File: config.mk
export PLATFORM = asap7
export DESIGN_NAME = sd_image_stream_writer_flat
export DESIGN_NICKNAME = d
export VERILOG_FILES = /design/src/rtl/sd_image_stream_writer_pkg.sv /design/src/rtl/sd_image_stream_writer_if.sv /design/src/rtl/sd_image_stream_writer_rgb565_pair_packer.sv /design/src/rtl/sd_image_stream_writer.sv /design/src/flat_wrapper.sv
export SDC_FILE = /design/constraint.sdc
export NUM_CORES = 1
export LEC_CHECK = 0
export ABC_AREA = 1
export BUFFER_PORTS_ARGS = -buffer_cell BUFx2_ASAP7_75t_R
export CAP_MARGIN = 20
export CORE_UTILIZATION = 40
export CORNER = WC
export DETAILED_ROUTE_END_ITERATION = 7
export GPL_ROUTABILITY_DRIVEN = 1
export GPL_TIMING_DRIVEN = 0
export PLACE_DENSITY = 0.56
export SETUP_SLACK_MARGIN = 30.0
export SYNTH_ARGS = -nofsm -noshare
export SYNTH_HDL_FRONTEND = slang
export SYNTH_SLANG_ARGS = --single-unit
File: constraint.sdc
# times in ps, capacitances in fF
create_clock -name clk -period 890 [get_ports clk]
set_input_delay 44.5 -clock clk [delete_from_list [all_inputs] [get_ports clk]]
set_output_delay 44.5 -clock clk [all_outputs]
set_load 0.5 [all_outputs]
File: src/rtl/sd_image_stream_writer_pkg.sv
// sd_image_stream_writer_pkg: shared states, frame geometry and RGB565 pixel layout
package sd_image_stream_writer_pkg;
  localparam int FRAME_W = 320;
  localparam int FRAME_H = 240;
  localparam int FRAME_PIXELS = FRAME_W * FRAME_H;
  localparam int FRAME_BYTES = 2 * FRAME_PIXELS;
  typedef enum logic [2:0] {
    IDLE  = 3'd0,
    SKIP  = 3'd1,
    PIXEL = 3'd2,
    TAIL  = 3'd3,
    DONE  = 3'd4
  } state_t;
  typedef struct packed {
    logic [4:0] r;
    logic [5:0] g;
    logic [4:0] b;
  } rgb565_t;
  function automatic rgb565_t pack_pair(input logic [7:0] first, input logic [7:0] second, input logic hi_first);
    return hi_first ? rgb565_t'({first, second}) : rgb565_t'({second, first});
  endfunction
endpackage

File: src/rtl/sd_image_stream_writer_if.sv
// sd_image_stream_writer_if: SD byte stream in, frame-buffer write port out
// master = SD controller / frame buffer side, slave = the writer
interface sd_image_stream_writer_if #(parameter int ADDR_W = 17);
  logic [7:0] sd_data;
  logic sd_valid;
  logic sd_read_done;
  logic fb_we;
  logic [ADDR_W-1:0] fb_addr;
  logic [15:0] fb_data;
  modport master (output sd_data, sd_valid, sd_read_done, input fb_we, fb_addr, fb_data);
  modport slave (input sd_data, sd_valid, sd_read_done, output fb_we, fb_addr, fb_data);
endinterface

File: src/rtl/sd_image_stream_writer_rgb565_pair_packer.sv
// rgb565_pair_packer: pairs bytes into RGB565 pixels with a registered write strobe
// ports: clk, reset_n, clr (reset phase), byte_valid/din in; phase, pix_we, pix out
module rgb565_pair_packer
  import sd_image_stream_writer_pkg::*;
#(
  parameter int HI_BYTE_FIRST = 1
) (
  input  logic clk,
  input  logic reset_n,
  input  logic clr,
  input  logic byte_valid,
  input  logic [7:0] din,
  output logic phase,
  output logic pix_we,
  output rgb565_t pix
);
  logic [7:0] held;
  always_ff @(posedge clk or negedge reset_n)
    if (!reset_n) begin
      phase <= 1'b0;
      held <= '0;
      pix_we <= 1'b0;
      pix <= '0;
    end else begin
      pix_we <= byte_valid && phase;
      phase <= !clr && (byte_valid ? !phase : phase);
      if (byte_valid && !phase) held <= din;
      if (byte_valid && phase) pix <= pack_pair(held, din, HI_BYTE_FIRST != 0);
    end
endmodule

File: src/rtl/sd_image_stream_writer.sv
// sd_image_stream_writer: SD byte stream to frame-buffer pixel writer
// ports: clk, reset_n, start, abort in; bus (slave) stream/write port;
//        busy, frame_done, err_short, err_timeout, pixel_count out
module sd_image_stream_writer #(
  parameter int FRAME_W = 320,
  parameter int FRAME_H = 240,
  parameter int ADDR_W = 17,
  parameter int HEADER_BYTES = 0,
  parameter int HI_BYTE_FIRST = 1,
  parameter int TIMEOUT_CYCLES = 1000000,
  parameter int TO_W = 20
) (
  input  logic clk,
  input  logic reset_n,
  input  logic start,
  input  logic abort,
  sd_image_stream_writer_if.slave bus,
  output logic busy,
  output logic frame_done,
  output logic err_short,
  output logic err_timeout,
  output logic [ADDR_W-1:0] pixel_count
);
  import sd_image_stream_writer_pkg::*;
  localparam int PIXELS = FRAME_W * FRAME_H;
  localparam int HW = $clog2(HEADER_BYTES + 2);
  state_t state, nxt;
  logic [HW-1:0] hdr_cnt;
  logic [TO_W-1:0] to_cnt;
  logic [ADDR_W-1:0] addr_q;
  logic active, acc, go, bv, last, to_hit, set_short, set_to, phase, pix_we;
  rgb565_t pix;
  assign active = state inside {SKIP, PIXEL, TAIL};
  assign acc = active && bus.sd_valid;
  assign go = state == IDLE && start && !abort;
  assign bv = state == PIXEL && bus.sd_valid && !abort;
  // the last pixel is recognised when its second byte arrives; its write lands a cycle later
  assign last = acc && state == PIXEL && phase && pixel_count == ADDR_W'(PIXELS - 1);
  assign to_hit = !acc && to_cnt == TO_W'(TIMEOUT_CYCLES - 1);
  assign busy = state != IDLE;
  assign frame_done = state == DONE;
  assign bus.fb_we = pix_we;
  assign bus.fb_data = pix;
  assign bus.fb_addr = addr_q;
  rgb565_pair_packer #(.HI_BYTE_FIRST(HI_BYTE_FIRST)) u_pack (
    .clk, .reset_n, .clr(go), .byte_valid(bv), .din(bus.sd_data), .phase, .pix_we, .pix
  );
  always_comb begin
    nxt = state;
    set_short = 1'b0;
    set_to = 1'b0;
    case (state)
      IDLE: if (go) nxt = HEADER_BYTES > 0 ? SKIP : PIXEL;
      SKIP:
        if (bus.sd_read_done) set_short = 1'b1;
        else if (acc && hdr_cnt == HW'(HEADER_BYTES - 1)) nxt = PIXEL;
        else if (to_hit) set_to = 1'b1;
      PIXEL:
        if (last) nxt = bus.sd_read_done ? DONE : TAIL;
        else if (bus.sd_read_done) set_short = 1'b1;
        else if (to_hit) set_to = 1'b1;
      TAIL:
        if (bus.sd_read_done) nxt = DONE;
        else if (to_hit) set_to = 1'b1;
      DONE: nxt = IDLE;
      default: nxt = IDLE;
    endcase
    if (set_short || set_to) nxt = IDLE;
    if (abort && state != IDLE) begin
      nxt = IDLE;
      set_short = 1'b0;
      set_to = 1'b0;
    end
  end
  always_ff @(posedge clk or negedge reset_n)
    if (!reset_n) begin
      state <= IDLE;
      hdr_cnt <= '0;
      to_cnt <= '0;
      addr_q <= '0;
      pixel_count <= '0;
      err_short <= 1'b0;
      err_timeout <= 1'b0;
    end else begin
      state <= nxt;
      hdr_cnt <= go ? '0 : (acc && state == SKIP) ? hdr_cnt + 1'b1 : hdr_cnt;
      to_cnt <= (acc || nxt != state || !active) ? '0 : to_cnt + 1'b1;
      addr_q <= go ? '0 : (bv && phase) ? pixel_count : addr_q;
      pixel_count <= go ? '0 : pix_we ? pixel_count + 1'b1 : pixel_count;
      err_short <= !go && (err_short || set_short);
      err_timeout <= !go && (err_timeout || set_to);
    end
endmodule

File: src/flat_wrapper.sv
// flat-port wrapper written by rule: the top's interface ports become plain ports
module sd_image_stream_writer_flat import sd_image_stream_writer_pkg::*;
#(
  parameter int FRAME_W = 320,
  parameter int FRAME_H = 240,
  parameter int ADDR_W = 17,
  parameter int HEADER_BYTES = 0,
  parameter int HI_BYTE_FIRST = 1,
  parameter int TIMEOUT_CYCLES = 1000000,
  parameter int TO_W = 20
)
  (clk, reset_n, start, abort, busy, frame_done, err_short, err_timeout, pixel_count, bus_sd_data, bus_sd_valid, bus_sd_read_done, bus_fb_we, bus_fb_addr, bus_fb_data);
  sd_image_stream_writer_if #(.ADDR_W(ADDR_W)) bus_i ();
  input  logic clk;
  input  logic reset_n;
  input  logic start;
  input  logic abort;
  output logic busy;
  output logic frame_done;
  output logic err_short;
  output logic err_timeout;
  output logic [ADDR_W-1:0] pixel_count;
  input wire logic [$bits(bus_i.sd_data)-1:0] bus_sd_data;
  input wire logic [$bits(bus_i.sd_valid)-1:0] bus_sd_valid;
  input wire logic [$bits(bus_i.sd_read_done)-1:0] bus_sd_read_done;
  output wire logic [$bits(bus_i.fb_we)-1:0] bus_fb_we;
  output wire logic [$bits(bus_i.fb_addr)-1:0] bus_fb_addr;
  output wire logic [$bits(bus_i.fb_data)-1:0] bus_fb_data;
  assign bus_i.sd_data = bus_sd_data;
  assign bus_i.sd_valid = bus_sd_valid;
  assign bus_i.sd_read_done = bus_sd_read_done;
  assign bus_fb_we = bus_i.fb_we;
  assign bus_fb_addr = bus_i.fb_addr;
  assign bus_fb_data = bus_i.fb_data;
  sd_image_stream_writer #(.FRAME_W(FRAME_W), .FRAME_H(FRAME_H), .ADDR_W(ADDR_W), .HEADER_BYTES(HEADER_BYTES), .HI_BYTE_FIRST(HI_BYTE_FIRST), .TIMEOUT_CYCLES(TIMEOUT_CYCLES), .TO_W(TO_W)) u_core (.clk(clk), .reset_n(reset_n), .start(start), .abort(abort), .bus(bus_i), .busy(busy), .frame_done(frame_done), .err_short(err_short), .err_timeout(err_timeout), .pixel_count(pixel_count));
endmodule
Yosys cells after proc, flatten, opt, wreduce, memory -nomap -nowiden
Index checks and enable logic that the tools add are counted.

Register bits after elaboration: 86. Bits in latches: 0. RAM bits: 0. Bits in read-only memories: 0. Bits of input ports: 14. Output and inout bits: 55. Word-level logic and storage cells: 84. Memories: 0.

$add $sub $neg: 3. $mul: 0. Div/mod/pow operators: 0. $lt $le $gt $ge: 0. Equal/unequal tests: 7. Shift operators: 0. Multiplexer cells: 28. Bitwise gates (word level): 0. Reduce and logical (&&, ||, !) cells: 33.

Operator list (count): two-way mux 17 bit (4); two-way mux 3 bit (8); adder 20 x 1 -> 20 bit (second input constant) (1); == test 20 bit (second input constant) (1); two-way mux 20 bit (1); adder 17 x 1 -> 17 bit (second input constant) (1); == test 17 bit (second input constant) (1); logical AND 1 bit (17); two-way mux 1 bit (12); case mux 3 bit (4 select lines) (1); == test 3 x 2 -> 1 bit (second input constant) (2); nonzero test 2 bit (3); nonzero test 3 bit (2); zero test 1 bit (5); logical OR 1 bit (5); == test 3 x 1 -> 1 bit (second input constant) (1); == test 3 bit (second input constant) (1); zero test 3 bit (1); != test 3 bit (1); case mux 1 bit (3 select lines) (1); case mux 1 bit (2 select lines) (1); adder 1 bit (second input constant) (1).

Depth between registers and ports, before layout
Gate-level depths: netlist (run 1).

Depth after elaboration: 16. Mapped depth: 12. Gate-level depth less buffers: 11.

By module
From an unflattened synthesis (run 1), not the netlist that was laid out.

Cell total of the unflattened synthesis: 514. Area, all modules: 76.064 µm².

By module, submodules not included: sd_image_stream_writer (times used 1, cells an instance 383, area each 56.337 µm², seq. area each 22.745 µm²); rgb565_pair_packer (times used 1, cells an instance 131, area each 19.727 µm², seq. area each 9.856 µm²).

Worst setup path after synthesis (run 1)
No wires, ideal clock.

Kind: register to register. Start point: register u_core.state[1]. End point: register u_core.to_cnt[0]. Setup time: 37.6 ps. Arrival: 462.2 ps. Required time: 852.4 ps. Slack: 390.2 ps. Stages on the path, launching flop included: 12. Buffers on the path: 1. Clock period less this slack: 499.8 ps. Cells stage by stage: DFFASRHQNx1 INVx4 NAND3x2 NOR2x2 NAND2x2 NOR2x2 AO21x1 AND2x4 NOR2x2 OAI21x1 BUFx12f NOR3x2.

Longest elaborated chain between the ends: 16. Elaborated cells on any way between the ends: 38. Classes of those cells: eq/ne (4); mux (17); reduce/logical (17).

Ends and longest elaborated chain: start: declaration (RTL line sd_image_stream_writer.sv:27) `state_t state, nxt;`; start signal: assignment (RTL line sd_image_stream_writer.sv:85) `state <= nxt;`; == test 3 x 1 -> 1 bit (tied with other cells) (RTL line sd_image_stream_writer.sv:33, sd_image_stream_writer.sv:52); nonzero test 3 bit (RTL line sd_image_stream_writer.sv:33) `assign active = state inside {SKIP, PIXEL, TAIL};`; logical AND 1 bit (RTL line sd_image_stream_writer.sv:34) `assign acc = active && bus.sd_valid;`; zero test 1 bit (RTL line sd_image_stream_writer.sv:39) `assign to_hit = !acc && to_cnt == TO_W'(TIMEOUT_CYCLES - 1);`; logical AND 1 bit (RTL line sd_image_stream_writer.sv:39); two-way mux 1 bit (RTL line sd_image_stream_writer.sv:57, sd_image_stream_writer.sv:61, sd_image_stream_writer.sv:64); two-way mux 1 bit, on equally long branches (RTL line sd_image_stream_writer.sv:63, sd_image_stream_writer.sv:56); two-way mux 1 bit, on equally long branches (RTL line sd_image_stream_writer.sv:59, sd_image_stream_writer.sv:55); case mux 1 bit (3 select lines) (RTL line sd_image_stream_writer.sv:52) `case (state)`; logical OR 1 bit (RTL line sd_image_stream_writer.sv:68) `if (set_short || set_to) nxt = IDLE;`; two-way mux 3 bit (RTL line sd_image_stream_writer.sv:68); two-way mux 3 bit (*) (RTL line sd_image_stream_writer.sv:69) `if (abort && state != IDLE) begin`; net u_core.nxt[2] (RTL line sd_image_stream_writer.sv:27); != test 3 bit (*) (RTL line sd_image_stream_writer.sv:87) `to_cnt <= (acc || nxt != state || !active) ? '0 : to_cnt + 1'b1;`; logical OR 1 bit (*) (2 in a row) (RTL line sd_image_stream_writer.sv:87); two-way mux 20 bit (*) (RTL line sd_image_stream_writer.sv:87); end signal: assignment (RTL line sd_image_stream_writer.sv:87); end: declaration (RTL line sd_image_stream_writer.sv:29) `logic [TO_W-1:0] to_cnt;`.

The timed path passes the listed nets; every way through them passes the cells marked *. A chain may end at the register's enable or synchronous reset.

Final worst setup path (run 1)
Start point: register u_core.state[1]. End point: register u_core.addr_q[8], in the netlist u_core.bus.fb_addr[8].

Longest elaborated chain between the ends: 5. Elaborated cells on any way between the ends: 9. Classes of those cells: eq/ne (1); mux (1); reduce/logical (7).

Ends and longest elaborated chain: == test 3 x 2 -> 1 bit (RTL line sd_image_stream_writer.sv:36) `assign bv = state == PIXEL && bus.sd_valid && !abort;`; logical AND 1 bit (2 in a row) (RTL line sd_image_stream_writer.sv:36); logical AND 1 bit (RTL line sd_image_stream_writer.sv:88) `addr_q <= go ? '0 : (bv && phase) ? pixel_count : addr_q;`; nonzero test 2 bit (no source line); end signal: assignment (RTL line sd_image_stream_writer.sv:88); end: declaration (RTL line sd_image_stream_writer.sv:30) `logic [ADDR_W-1:0] addr_q;`.

Several ways; a longest one is shown, not always the timed one.

==> key figures, run 1 <==
Synth
  – YS warnings: 1
  – Mapped Cells: 490
  – Post-synthesis sequential area ratio: 0.440
  – Library cells used by synthesis: 36
  – Post-synthesis adder-cell area fraction: 0
  – Compound-Gate Fraction of Synth Area: 0.123
  – Ys flop type: DFFASRHQNx1
  – Synth area leaders: DFFASRHQNx1 (44%), NOR3x2 (7.9%), NAND2x1 (5.8%)
  – Area of the mapped netlist: 74.0 sq um
  – Simple-Gate Fraction of Synth Area: 0.297
  – Mean Syn Cell Area: 0.151 sq um
  – Most common cell in the netlist: DFFASRHQNx1
  – Synth top area share: 0.440
  – Asr flop ratio synth: 1.00
  – Most frequent cells after synthesis: DFFASRHQNx1 (86), INVx1 (78), NAND2x1 (49)
  – Main combinational cell family by area after synthesis: simple AND/OR/NAND/NOR gates
  – XOR/XNOR share of the synthesized area: 0.0325
  – Flops & latches, synth: 86
  – Post-synth top area cell: DFFASRHQNx1

Power and ir drop
  – Worst vdd ir: 1660 uV
  – Power per cell area: 2840 nW/um^2
  – Leakage: 0.931 uW

Place
  – Pre-CTS setup slack: 330 ps
  – Placer Congestion: 0.553
  – Placed Cells: 744
  – HPWL Detailed: 1.03 mm
  – Port Buffers: 67
  – Placed instance area: 86.2 sq um

Global routing
  – Largest net degree at the start of global routing: 39
  – Total track usage: 0.0725
  – Vias in the first global route: 4585
  – First-pass GRT wire length: 2.26 mm
  – GR Overflow Total: 0

Floorplan
  – Initial core utilization: 0.405
  – Total core area: 183 sq um
  – Width of the die: 15.6 microns
  – Num ports: 69
  – Die Ht: 15.6 microns
  – Cell row count: 50
  – Die area: 243 sq um

Drt
  – Number of routed nets with antenna violations: 0
  – Via/cell ratio: 6.06
  – DRC viols: 0
  – First DRT Iteration DRCs: 119
  – Vias: 4708
  – DRT Pass-1 Iters: 3
  – Routed WL: 1.38 mm
  – Average wire per standard cell: 1.78 microns

Critical path
  – Max FO, Critical Path: 10
  – R2R cell count: 8
  – Top cell by count, worst path: BUFx2
  – WS Path Type: flop to flop
  – R2r setup slk: 325 ps
  – Crit path max-delay family: simple AND/OR/NAND/NOR gates
  – Crit. End Element: flop
  – Critical path startpoint: u_core.state[1]
  – Worst path depth: 8
  – Cell Chain, Critical Path: NAND2x2 -> NOR2x2 -> NAND3x2 -> INVx2 -> NOR2x1 -> BUFx2 -> AO32x1 -> BUFx2
  – RR Endpoint: u_core.bus.fb_addr[8]
  – WP data required: 957 ps
  – CP peak stage delay: 150 ps
  – CP startpoint kind: flop
  – Data arrival, critical path: 633 ps
  – Crit path buffers/inverters: 3
  – CP endpoint: u_core.bus.fb_addr[8]
  – Critical path's slowest cell: DFFASRHQNx1
  – Worst r2r src: u_core.state[1]

STA
  – Final Cycle Share: 0.635
  – Slew Limit Fails: 0
  – RSZ-0062 raised after global routing: no
  – Slew headroom: 0.568
  – Final hold violation count: 0
  – Final setup TNS: 0 ps
  – Clk_skew: 7.02 ps
  – Final worst-path setup slack: 325 ps
  – Post-layout min period: 565 ps
  – Fmax: 1.77 GHz
  – WHS: 6.51 ps
  – Final setup violation count: 0
  – Worst slew pin tran: 138 ps

CTS
  – # Post-CTS Setup Buffers: 0
  – Hold Buf Count CTS: 16
  – CTS Buffer Depth: 2
  – Post_cts resized: 0
  – TritonCTS buffer count: 9
  – CTS tree: done
  – Root buf cell: BUFx4
  – Reg clk slew, reported paths: 42 ps
  – H-tree levels: 3
  – Clock sink total: 86
  – Worst-skew pair later-pin latency: 97 ps

Cells and area
  – Final Non-Filler Cells: 777
  – Fin nets: 686
  – Fin area: 89.6 sq um
  – Layout Area Growth over Synthesis: 21.0%
  – # diodes: 0
  – Layout cell share with drive strength beyond 1: 0.365

Min path
  – Hold Path Class: input port to flop

Flow run
  – Max-Cap Viols: 0

Outcome
  – Status: finished, final reports clean
[how the worst min path moves through the flow]
stage	start	endpoint	slack, ps	cells past startpoint
5_1_grt	start	u_core.pixel_count[11]	0.3	3
3_5_place_dp	reset_n	u_core.to_cnt[2]	58	1
6_report	bus_sd_data[5]	u_core.u_pack.held[5]	7	3
2_1_floorplan	reset_n	u_core.bus.fb_addr[0]	16	0
3_3_place_gp	bus_sd_data[2]	u_core.u_pack.held[2]	87	2
4_1_cts	start	u_core.pixel_count[11]	3	3
[worst min-delay path: cells and delay by family]
kind,cells,cell delay [ps]
compound gates,1,35
buf+inv,2,52
[where the power goes]
part	internal (uW)	switching [uW]	total (uW)	leakage, uW
registers	83.4	9.41	93.0	0.172
clock network	21.6	33.1	54.7	0.0278
logic	41.7	64.0	106	0.732
[final cells by class]
type | instances | area [sq um]
clock inverters | 5 | 0.904
well taps | 100 | 2.92
fillers | 958 | 93.4
multi-input cells | 277 | 33.5
inverters | 90 | 4.27
flip-flops and latches | 86 | 32.6
repair buffers | 86 | 6.79
plain buffers | 36 | 3.60
clock buffers | 11 | 1.20
tie cells | 86 | 3.76
[cell families after synthesis]
| kind of cell | count (synthesis) |
|---|---|
| simple gates | 177 |
| other cells | 1 |
| xor+xnor | 15 |
| compound gates | 85 |
| flops | 86 |
| buf+inv | 126 |
[stage by stage]
step	utilization	power [uW]
floorplan	-	176
finish	0.489	254
global route	0.489	266
CTS	0.489	257
detailed placement	0.471	202
global placement	0.467	200
[layout by cell type, fill, tap and decap left out, types with 11 or more instances in the layout]
cell / n
AND3x1: 27
AND2x2: 14
TIEHIx1: 86
INVx1: 78
AO32x1: 16
BUFx2: 113
NAND2x1: 49
AO21x1: 21
DFFASRHQNx1: 86
NOR3x2: 20
OA21x2: 22
NOR2x2: 11
NOR2x1: 30
OAI21x1: 14
[metal layers]
layer	share of wire	track usage	wire length [microns]	vias up
M2	0.38	0.159	528	2662
M3	0.51	0.149	703	204
M1	-	-	-	1789
M5	0.038	0.0264	53	0
M7	0	0	0	-
M4	0.069	0.0213	95	53
M6	0	0	0	0
[registers in the layout, indices dropped and copies added (netlist names)]
name                  cells
u_core.u_pack.pix_we      1
u_core.u_pack.pix        16
u_core.err_timeout        1
u_core.to_cnt            20
u_core.u_pack.phase       1
u_core.pixel_count       17
u_core.err_short          1
u_core.hdr_cnt            1
u_core.bus.fb_addr       17
u_core.u_pack.held        8
u_core.state              3
(Power assumes the default switching activity.)
==> run 2: changes to the inputs <==
--- a/config.mk
+++ b/config.mk
@@ -13,7 +13,7 @@
 export DETAILED_ROUTE_END_ITERATION = 7
 export GPL_ROUTABILITY_DRIVEN = 1
 export GPL_TIMING_DRIVEN = 0
-export PLACE_DENSITY = 0.56
+export PLACE_DENSITY = 0.58
 export SETUP_SLACK_MARGIN = 30.0
 export SYNTH_ARGS = -nofsm -noshare
 export SYNTH_HDL_FRONTEND = slang
==> constraint.sdc (replaced) <==
# times in ps, capacitances in fF
create_clock -name clk -period 475 [get_ports clk]
set_input_delay 23.75 -clock clk [delete_from_list [all_inputs] [get_ports clk]]
set_output_delay 23.75 -clock clk [all_outputs]
set_load 0.5 [all_outputs]
==> key figures, run 2 (same netlist as run 1, synthesis figures left out) <==
Cells and area
  – Final design utilization: 0.527 (+0.0374)
  – Max reg flops: 20 (unchanged)
  – # diodes: 0 (unchanged)
  – Layout cell share with drive strength beyond 1: 0.439 (+0.0742)
  – Most common cell after layout, fill and taps aside: BUFx2
  – Multi-input logic area: 34.8 sq um (+3.9%)
  – Most frequent cells in the layout: BUFx2 (141), DFFASRHQNx1 (86), TIEHIx1 (86), INVx1 (76), NAND2x1 (42)
  – Layout Area Growth over Synthesis: 30.2%
  – Fillers: 956 (-0.21%)
  – Fin nets: 748 (+9.0%)
  – Reg area: 32.6 sq um (unchanged)
  – Largest Register: u_core.to_cnt

Floorplan
  – Total core area: 183 sq um (unchanged)
  – Die area: 243 sq um (unchanged)
  – Cell row count: 50 (unchanged)
  – Num ports: 69 (unchanged)
  – Width of the die: 15.6 microns (unchanged)
  – Die Ht: 15.6 microns (unchanged)
  – Initial core utilization: 0.405 (unchanged)

CTS
  – H-tree levels: 3 (unchanged)
  – Reg clk slew, reported paths: 41 ps (about the same)
  – Clock sink total: 86 (unchanged)
  – CTS Buffer Depth: 2 (unchanged)
  – TritonCTS buffer count: 9 (unchanged)
  – Root buf cell: BUFx4
  – Worst-skew pair later-pin latency: 96 ps (about the same)
  – CTS tree: done

Global routing
  – Largest net degree at the start of global routing: 39 (unchanged)
  – Total track usage: 0.0760 (+0.00350)
  – Vias in the first global route: 4766 (+3.9%)
  – First-pass GRT wire length: 2.37 mm (+5.0%)
  – GR Overflow Total: 0 (unchanged)

STA
  – Final Cycle Share: 1.01 (+0.372)
  – Final hold violation count: 0 (unchanged)
  – Fmax: 2.09 GHz (+18%)
  – Final worst-path setup slack: -3.33 ps (-328 ps)
  – Slew headroom: 0.612 (+0.0441)
  – RSZ-0062 raised after global routing: yes
  – Post-layout min period: 478 ps (-87.1 ps)
  – Slew Limit Fails: 0 (unchanged)
  – Final setup violation count: 11 (+11)
  – Worst slew pin tran: 124 ps (-14.1 ps)
  – WHS: 4.93 ps (-1.58 ps)
  – Clk_skew: 7.32 ps (+0.306 ps)

Drt
  – Highest Signal Layer: M5
  – DRC viols: 0 (unchanged)
  – Vias: 4981 (+5.8%)
  – DR WL M3: 751 microns (+6.8%)
  – DRT M2 WL: 562 microns (+6.4%)
  – Average wire per standard cell: 1.74 microns (-2.3%)
  – First DRT Iteration DRCs: 103 (-13%)
  – Number of routed nets with antenna violations: 0 (unchanged)
  – Routed length on M4: 85 microns (-11%)
  – Via/cell ratio: 5.94 (-1.9%)
  – DRT Pass-1 Iters: 4 (+1)
  – Routed WL: 1.46 mm (+5.4%)

Critical path
  – CP peak stage delay: 116 ps (-34 ps)
  – Crit. End Element: flop
  – R2r setup slk: -3 ps (-328 ps)
  – Max FO, Critical Path: 4 (-6)
  – WP data required: 543 ps (-414 ps)
  – WS Path Type: flop to flop
  – Data arrival, critical path: 547 ps (-86 ps)
  – Cell Chain, Critical Path: NOR2x2 -> NAND2x2 -> NOR2x2 -> BUFx2 -> BUFx3 -> AND2x2 -> AND3x4 -> NAND2x2 -> INVx2 -> AO21x1 -> AND3x1
  – CP startpoint kind: flop
  – Critical path's slowest cell: DFFASRHQNx1

Power and ir drop
  – Leakage: 1.10 uW (+18%)
  – Overall Power: 506 uW (+99%)
  – Worst vdd ir: 3020 uV (+81%)
  – Power per cell area: 5250 nW/um^2 (+85%)

Min path
  – Hold Path Class: input port to flop

Place
  – Port Buffers: 67 (unchanged)
  – HPWL Detailed: 1.05 mm (+2.1%)
  – Placer Congestion: 0.555 (+0.34%)

Flow run
  – Max-Cap Viols: 0 (unchanged)

Outcome
  – Status: finished, violations left
  – Failing checks: setup timing
[run 2: cell types whose count changed in the layout (fill, tap and decap cells not counted), moves of 3 or more]
cell     change
BUFx2       +28
AND3x4       +3
BUFx12       +3
AND3x1       -3
NAND2x1      -7
BUFx6f      +10
BUFx3       +22
NAND2x2      +7
AND2x2       -3
AND2x4       +3
[run 2: metrics by stage]
stage          setup TNS [ps]  instances  instance area [sq um]  setup WS, ps
2_1_floorplan            -478        575                   78.1         -24.8
3_3_place_gp            -1519        742                   85.9         -56.6
3_5_place_dp            -1671        744                   86.5         -62.0
4_1_cts                  -116        819                   94.2         -10.9
5_1_grt                  -379        838                   96.4         -21.0
6_report                -16.6        838                   96.4         -3.33
[run 2: power by group]
| part | switching, uW | total (uW) | internal, uW | leakage [uW] |
|---|---|---|---|---|
| logic | 132 | 239 | 105 | 0.902 |
| clock network | 58.7 | 96.6 | 37.8 | 0.0252 |
| registers | 14.6 | 171 | 156 | 0.172 |
[run 2: per-layer routing]
metal / vias up / GRT usage
M4: 53 / 0.0204
M1: 1910 / -
M7: - / 0
M5: 0 / 0.0280
M3: 187 / 0.159
M2: 2831 / 0.164
M6: 0 / 0
[run 2: worst max-delay path, delay by kind of cell (launching register included)]
kind	cells	cell delay [ps]
flops	1	116
buf+inv	3	82
compound gates	1	30
simple gates	7	221
[run 2: worst paths after layout]
check | start | end | cells past startpoint
setup / recovery | u_core.pixel_count[0] | u_core.pixel_count[14] | 11
hold / removal | abort | u_core.state[1] | 5
setup reg to reg | u_core.pixel_count[0] | u_core.pixel_count[14] | 11
hold reg to reg | u_core.u_pack.held[3] | u_core.u_pack.pix[11] | 2
max in group asynchronous | reset_n | u_core.to_cnt[14] | 5
min in group asynchronous | reset_n | u_core.to_cnt[0] | 5
[run 2: repair_timing]
| item | 4_1_cts | 5_1_grt |
|---|---|---|
| endpoints found under the setup margin | 71 | 56 |
| setup buffers | 36 | 16 |
| resized for setup | 42 | 16 |
| hold buffers | 21 | 3 |
| cloned | 3 | 0 |
| pin swaps | 14 | 25 |
| endpoints found under the hold margin | 78 | 18 |
[run 2: layout make-up]
type                       instances  share of cell area
tap                              100              0.0303
buffer                            36              0.0433
clock buffer                      11              0.0121
multi-input combinational        277               0.361
sequential                        86               0.338
inverter                          90              0.0457
timing repair buffer             148               0.124
clock inverter                     4             0.00605
tie                               86              0.0390
==> run 3: changes to the inputs <==
--- a/config.mk
+++ b/config.mk
@@ -5,16 +5,16 @@
 export SDC_FILE = /design/constraint.sdc
 export NUM_CORES = 1
 export LEC_CHECK = 0
-export ABC_AREA = 1
 export BUFFER_PORTS_ARGS = -buffer_cell BUFx2_ASAP7_75t_R
 export CAP_MARGIN = 20
+export CORE_ASPECT_RATIO = 0.7
 export CORE_UTILIZATION = 40
 export CORNER = WC
 export DETAILED_ROUTE_END_ITERATION = 7
 export GPL_ROUTABILITY_DRIVEN = 1
 export GPL_TIMING_DRIVEN = 0
-export PLACE_DENSITY = 0.58
-export SETUP_SLACK_MARGIN = 30.0
+export PLACE_DENSITY = 0.59
+export SETUP_SLACK_MARGIN = 40.0
 export SYNTH_ARGS = -nofsm -noshare
 export SYNTH_HDL_FRONTEND = slang
 export SYNTH_SLANG_ARGS = --single-unit
==> key figures, run 3 <==
Floorplan
  – Die area: 209 sq um (-14%)
  – Width of the die: 16.8 microns (+8.0%)
  – Cell row count: 38 (-24%)
  – Initial core utilization: 0.406 (+0.00191)
  – Die Ht: 12.4 microns (-21%)
  – Total core area: 152 sq um (-17%)
  – Num ports: 69 (unchanged)

Drt
  – Average wire per standard cell: 1.79 microns (+3.4%)
  – Via/cell ratio: 6.33 (+6.5%)
  – DRC viols: 0 (unchanged)
  – First DRT Iteration DRCs: 61 (-41%)
  – Vias: 4803 (-3.6%)
  – Number of routed nets with antenna violations: 0 (unchanged)
  – DRT Pass-1 Iters: 4 (unchanged)
  – Routed WL: 1.36 mm (-6.4%)

Synth
  – Compound-Gate Fraction of Synth Area: 0.113 (-0.0102)
  – Library cells used by synthesis: 30 (-17%)
  – YS warnings: 1 (unchanged)
  – Mapped Cells: 425 (-13%)
  – Post-synthesis sequential area ratio: 0.528 (+0.0879)
  – Mean Syn Cell Area: 0.145 sq um (-3.9%)
  – Post-synthesis adder-cell area fraction: 0 (unchanged)
  – Area of the mapped netlist: 61.7 sq um (-17%)
  – Synth area leaders: DFFASRHQNx1 (53%), AND3x1 (6.7%), NAND2x1 (5.4%)
  – Synth top area share: 0.528 (+0.0879)
  – XOR/XNOR share of the synthesized area: 0.0260 (-0.00651)
  – Flops & latches, synth: 86 (unchanged)
  – Most common cell in the netlist: DFFASRHQNx1
  – Post-synth top area cell: DFFASRHQNx1
  – Most frequent cells after synthesis: DFFASRHQNx1 (86), INVx1 (64), AND3x1 (47)
  – Main combinational cell family by area after synthesis: simple AND/OR/NAND/NOR gates
  – Ys flop type: DFFASRHQNx1
  – Simple-Gate Fraction of Synth Area: 0.256 (-0.0413)
  – Asr flop ratio synth: 1.00 (unchanged)

Power and ir drop
  – Clock share of power: 0.234 (+0.043)
  – Leakage: 1.11 uW (+0.78%)
  – Sw Pwr: 149 uW (-27%)
  – Overall Power: 459 uW (-9.4%)
  – Power per cell area: 5320 nW/um^2 (+1.3%)
  – Switching share of power: 0.326 (-0.0807)
  – Worst vdd ir: 2530 uV (-16%)
  – Internal power: 308 uW (+2.9%)
  – Combinational cell fraction of total power: 0.374 (-0.097)
  – Sequential Power Share: 0.392 (+0.054)

Critical path
  – R2r setup slk: -136 ps (-133 ps)
  – Worst r2r src: u_core.to_cnt[4]
  – WS Path Type: flop to flop
  – Data arrival, critical path: 680 ps (+133 ps)
  – Max FO, Critical Path: 2 (-2)
  – WP data required: 544 ps (about the same)
  – Critical path startpoint: u_core.to_cnt[4]
  – R2R cell count: 9 (-2)
  – RR Endpoint: u_core.to_cnt[18]
  – Crit. End Element: flop
  – CP endpoint: u_core.to_cnt[18]
  – CP startpoint kind: flop

STA
  – Final hold violation count: 0 (unchanged)
  – RSZ-0062 raised after global routing: yes
  – Final worst-path setup slack: -136 ps (-133 ps)
  – Final setup violation count: 27 (+16)
  – Slew headroom: 0.296 (-0.316)
  – Clk_skew: 7.23 ps (-0.0935 ps)
  – Post-layout min period: 611 ps (+133 ps)
  – Slew Limit Fails: 0 (unchanged)
  – Final Cycle Share: 1.29 (+0.280)
  – Worst slew pin tran: 225 ps (+101 ps)
  – Fmax: 1.64 GHz (-22%)

CTS
  – H-tree levels: 3 (unchanged)
  – CTS tree: done
  – CTS Buffer Depth: 2 (unchanged)
  – TritonCTS buffer count: 9 (unchanged)
  – Clock sink total: 86 (unchanged)
  – Root buf cell: BUFx4
  – Worst-skew pair later-pin latency: 96 ps (about the same)
  – Reg clk slew, reported paths: 40 ps (about the same)

Global routing
  – Vias in the first global route: 4244 (-11%)
  – Total track usage: 0.0775 (+0.00152)
  – Largest net degree at the start of global routing: 34 (-13%)
  – First-pass GRT wire length: 2.07 mm (-13%)
  – GR Overflow Total: 0 (unchanged)

Min path
  – Hold Path Class: input port to flop
  – Worst hold start: start

Cells and area
  – Max reg flops: 20 (unchanged)
  – Layout Area Growth over Synthesis: 39.6%
  – Largest Register: u_core.to_cnt
  – Most common cell after layout, fill and taps aside: BUFx2
  – Layout cell share with drive strength beyond 1: 0.413 (-0.0261)
  – # diodes: 0 (unchanged)
  – Final design utilization: 0.568 (+0.0408)
  – Fin area: 86.2 sq um (-11%)
  – Most frequent cells in the layout: BUFx2 (132), DFFASRHQNx1 (86), TIEHIx1 (86), INVx1 (60), AND3x1 (46)
  – Fin nets: 693 (-7.4%)

Outcome
  – Failing checks: setup timing
  – Status: finished, violations left

Place
  – Port Buffers: 67 (unchanged)
  – HPWL Detailed: 906 microns (-14%)
  – Placed instance area: 73.9 sq um (-15%)
  – Placer Congestion: 0.529 (-4.8%)

Flow run
  – Max-Cap Viols: 0 (unchanged)
-- run 3: cell count changes in the layout (fill, tap and decap cells not counted), moves of 16 or more --
cell     before  now
AND3x1       24   46
INVx1        76   60
NAND2x1      42   26
NOR2x1       28    4
NOR3x2       21    0
OR3x1         3   22
-- run 3: final cells by class --
cell class              instances  area, sq um
fillers                       815         65.6
flip-flops and latches         86         32.6
multi-input cells             250         25.8
repair buffers                157         13.2
plain buffers                  24         3.76
tie cells                      86         3.76
inverters                      64         2.96
well taps                      76         2.22
clock buffers                  13         1.65
clock inverters                 2        0.160
repair inverters                1        0.117
-- run 3: power by group through the flow --
stage,clock network [uW],registers [uW],logic (uW)
2_1_floorplan,0,179,99.6
3_3_place_gp,0,181,137
3_5_place_dp,0,181,140
4_1_cts,109,177,156
5_1_grt,114,181,181
6_report,107,180,172
-- run 3: worst min path at each step --
stage	slack, ps	cells past startpoint	end
3_3_place_gp	66	2	u_core.u_pack.held[0]
2_1_floorplan	-4	0	u_core.bus.fb_addr[0]
6_report	5	3	u_core.err_short
3_5_place_dp	59	1	u_core.to_cnt[16]
5_1_grt	1	3	u_core.err_short
4_1_cts	0.02	4	u_core.u_pack.phase
-- run 3: repair_timing --
action                                  4_1_cts  5_1_grt
gates resized for setup                      49       38
endpoints found under the hold margin        52        7
pin swaps                                    20       19
hold buffers                                 23        7
gates cloned                                  0        5
setup buffers                                37       17
endpoints found under the setup margin       77       73
-- run 3: metal layers --
layer  GRT usage  routed length [microns]  up-vias
M7             0                        0        -
M6             0                        0        0
M5        0.0177                       34        0
M4        0.0319                      118       42
M3         0.141                      627      262
M2         0.192                      581     2680
M1             -                        -     1819
-- run 3: per-stage QoR --
step / hold slack [ps] / instances / setup TNS (ps) / setup WS (ps)
floorplan: -4.50 / 510 / -1387 / -176
global placement: 65.9 / 653 / -2030 / -197
detailed placement: 58.8 / 655 / -2070 / -199
CTS: 0.0190 / 730 / -1989 / -146
global route: 1.28 / 759 / -2383 / -144
finish: 5.08 / 759 / -2095 / -136
-- run 3: worst max-delay path: stages, from the launching register on --
cell and delay (ps):
DFFASRHQNx1 101, OR5x2 89, OR5x2 82, OR5x2 84
OR4x1 62, BUFx6f 31, OR3x1 51, NAND2x1 18
OA211x2 44, BUFx6f 24
-- run 3: kinds of logic (layout without fill, tap and decap cells) --
logic type / count (synthesis) / count (layout)
buffers and inverters: 88 / 261
XOR/XNOR: 10 / 10
other: 1 / 86
flip-flops: 86 / 86
AO/OA/AOI/OAI: 68 / 68
AND/OR/NAND/NOR: 172 / 172
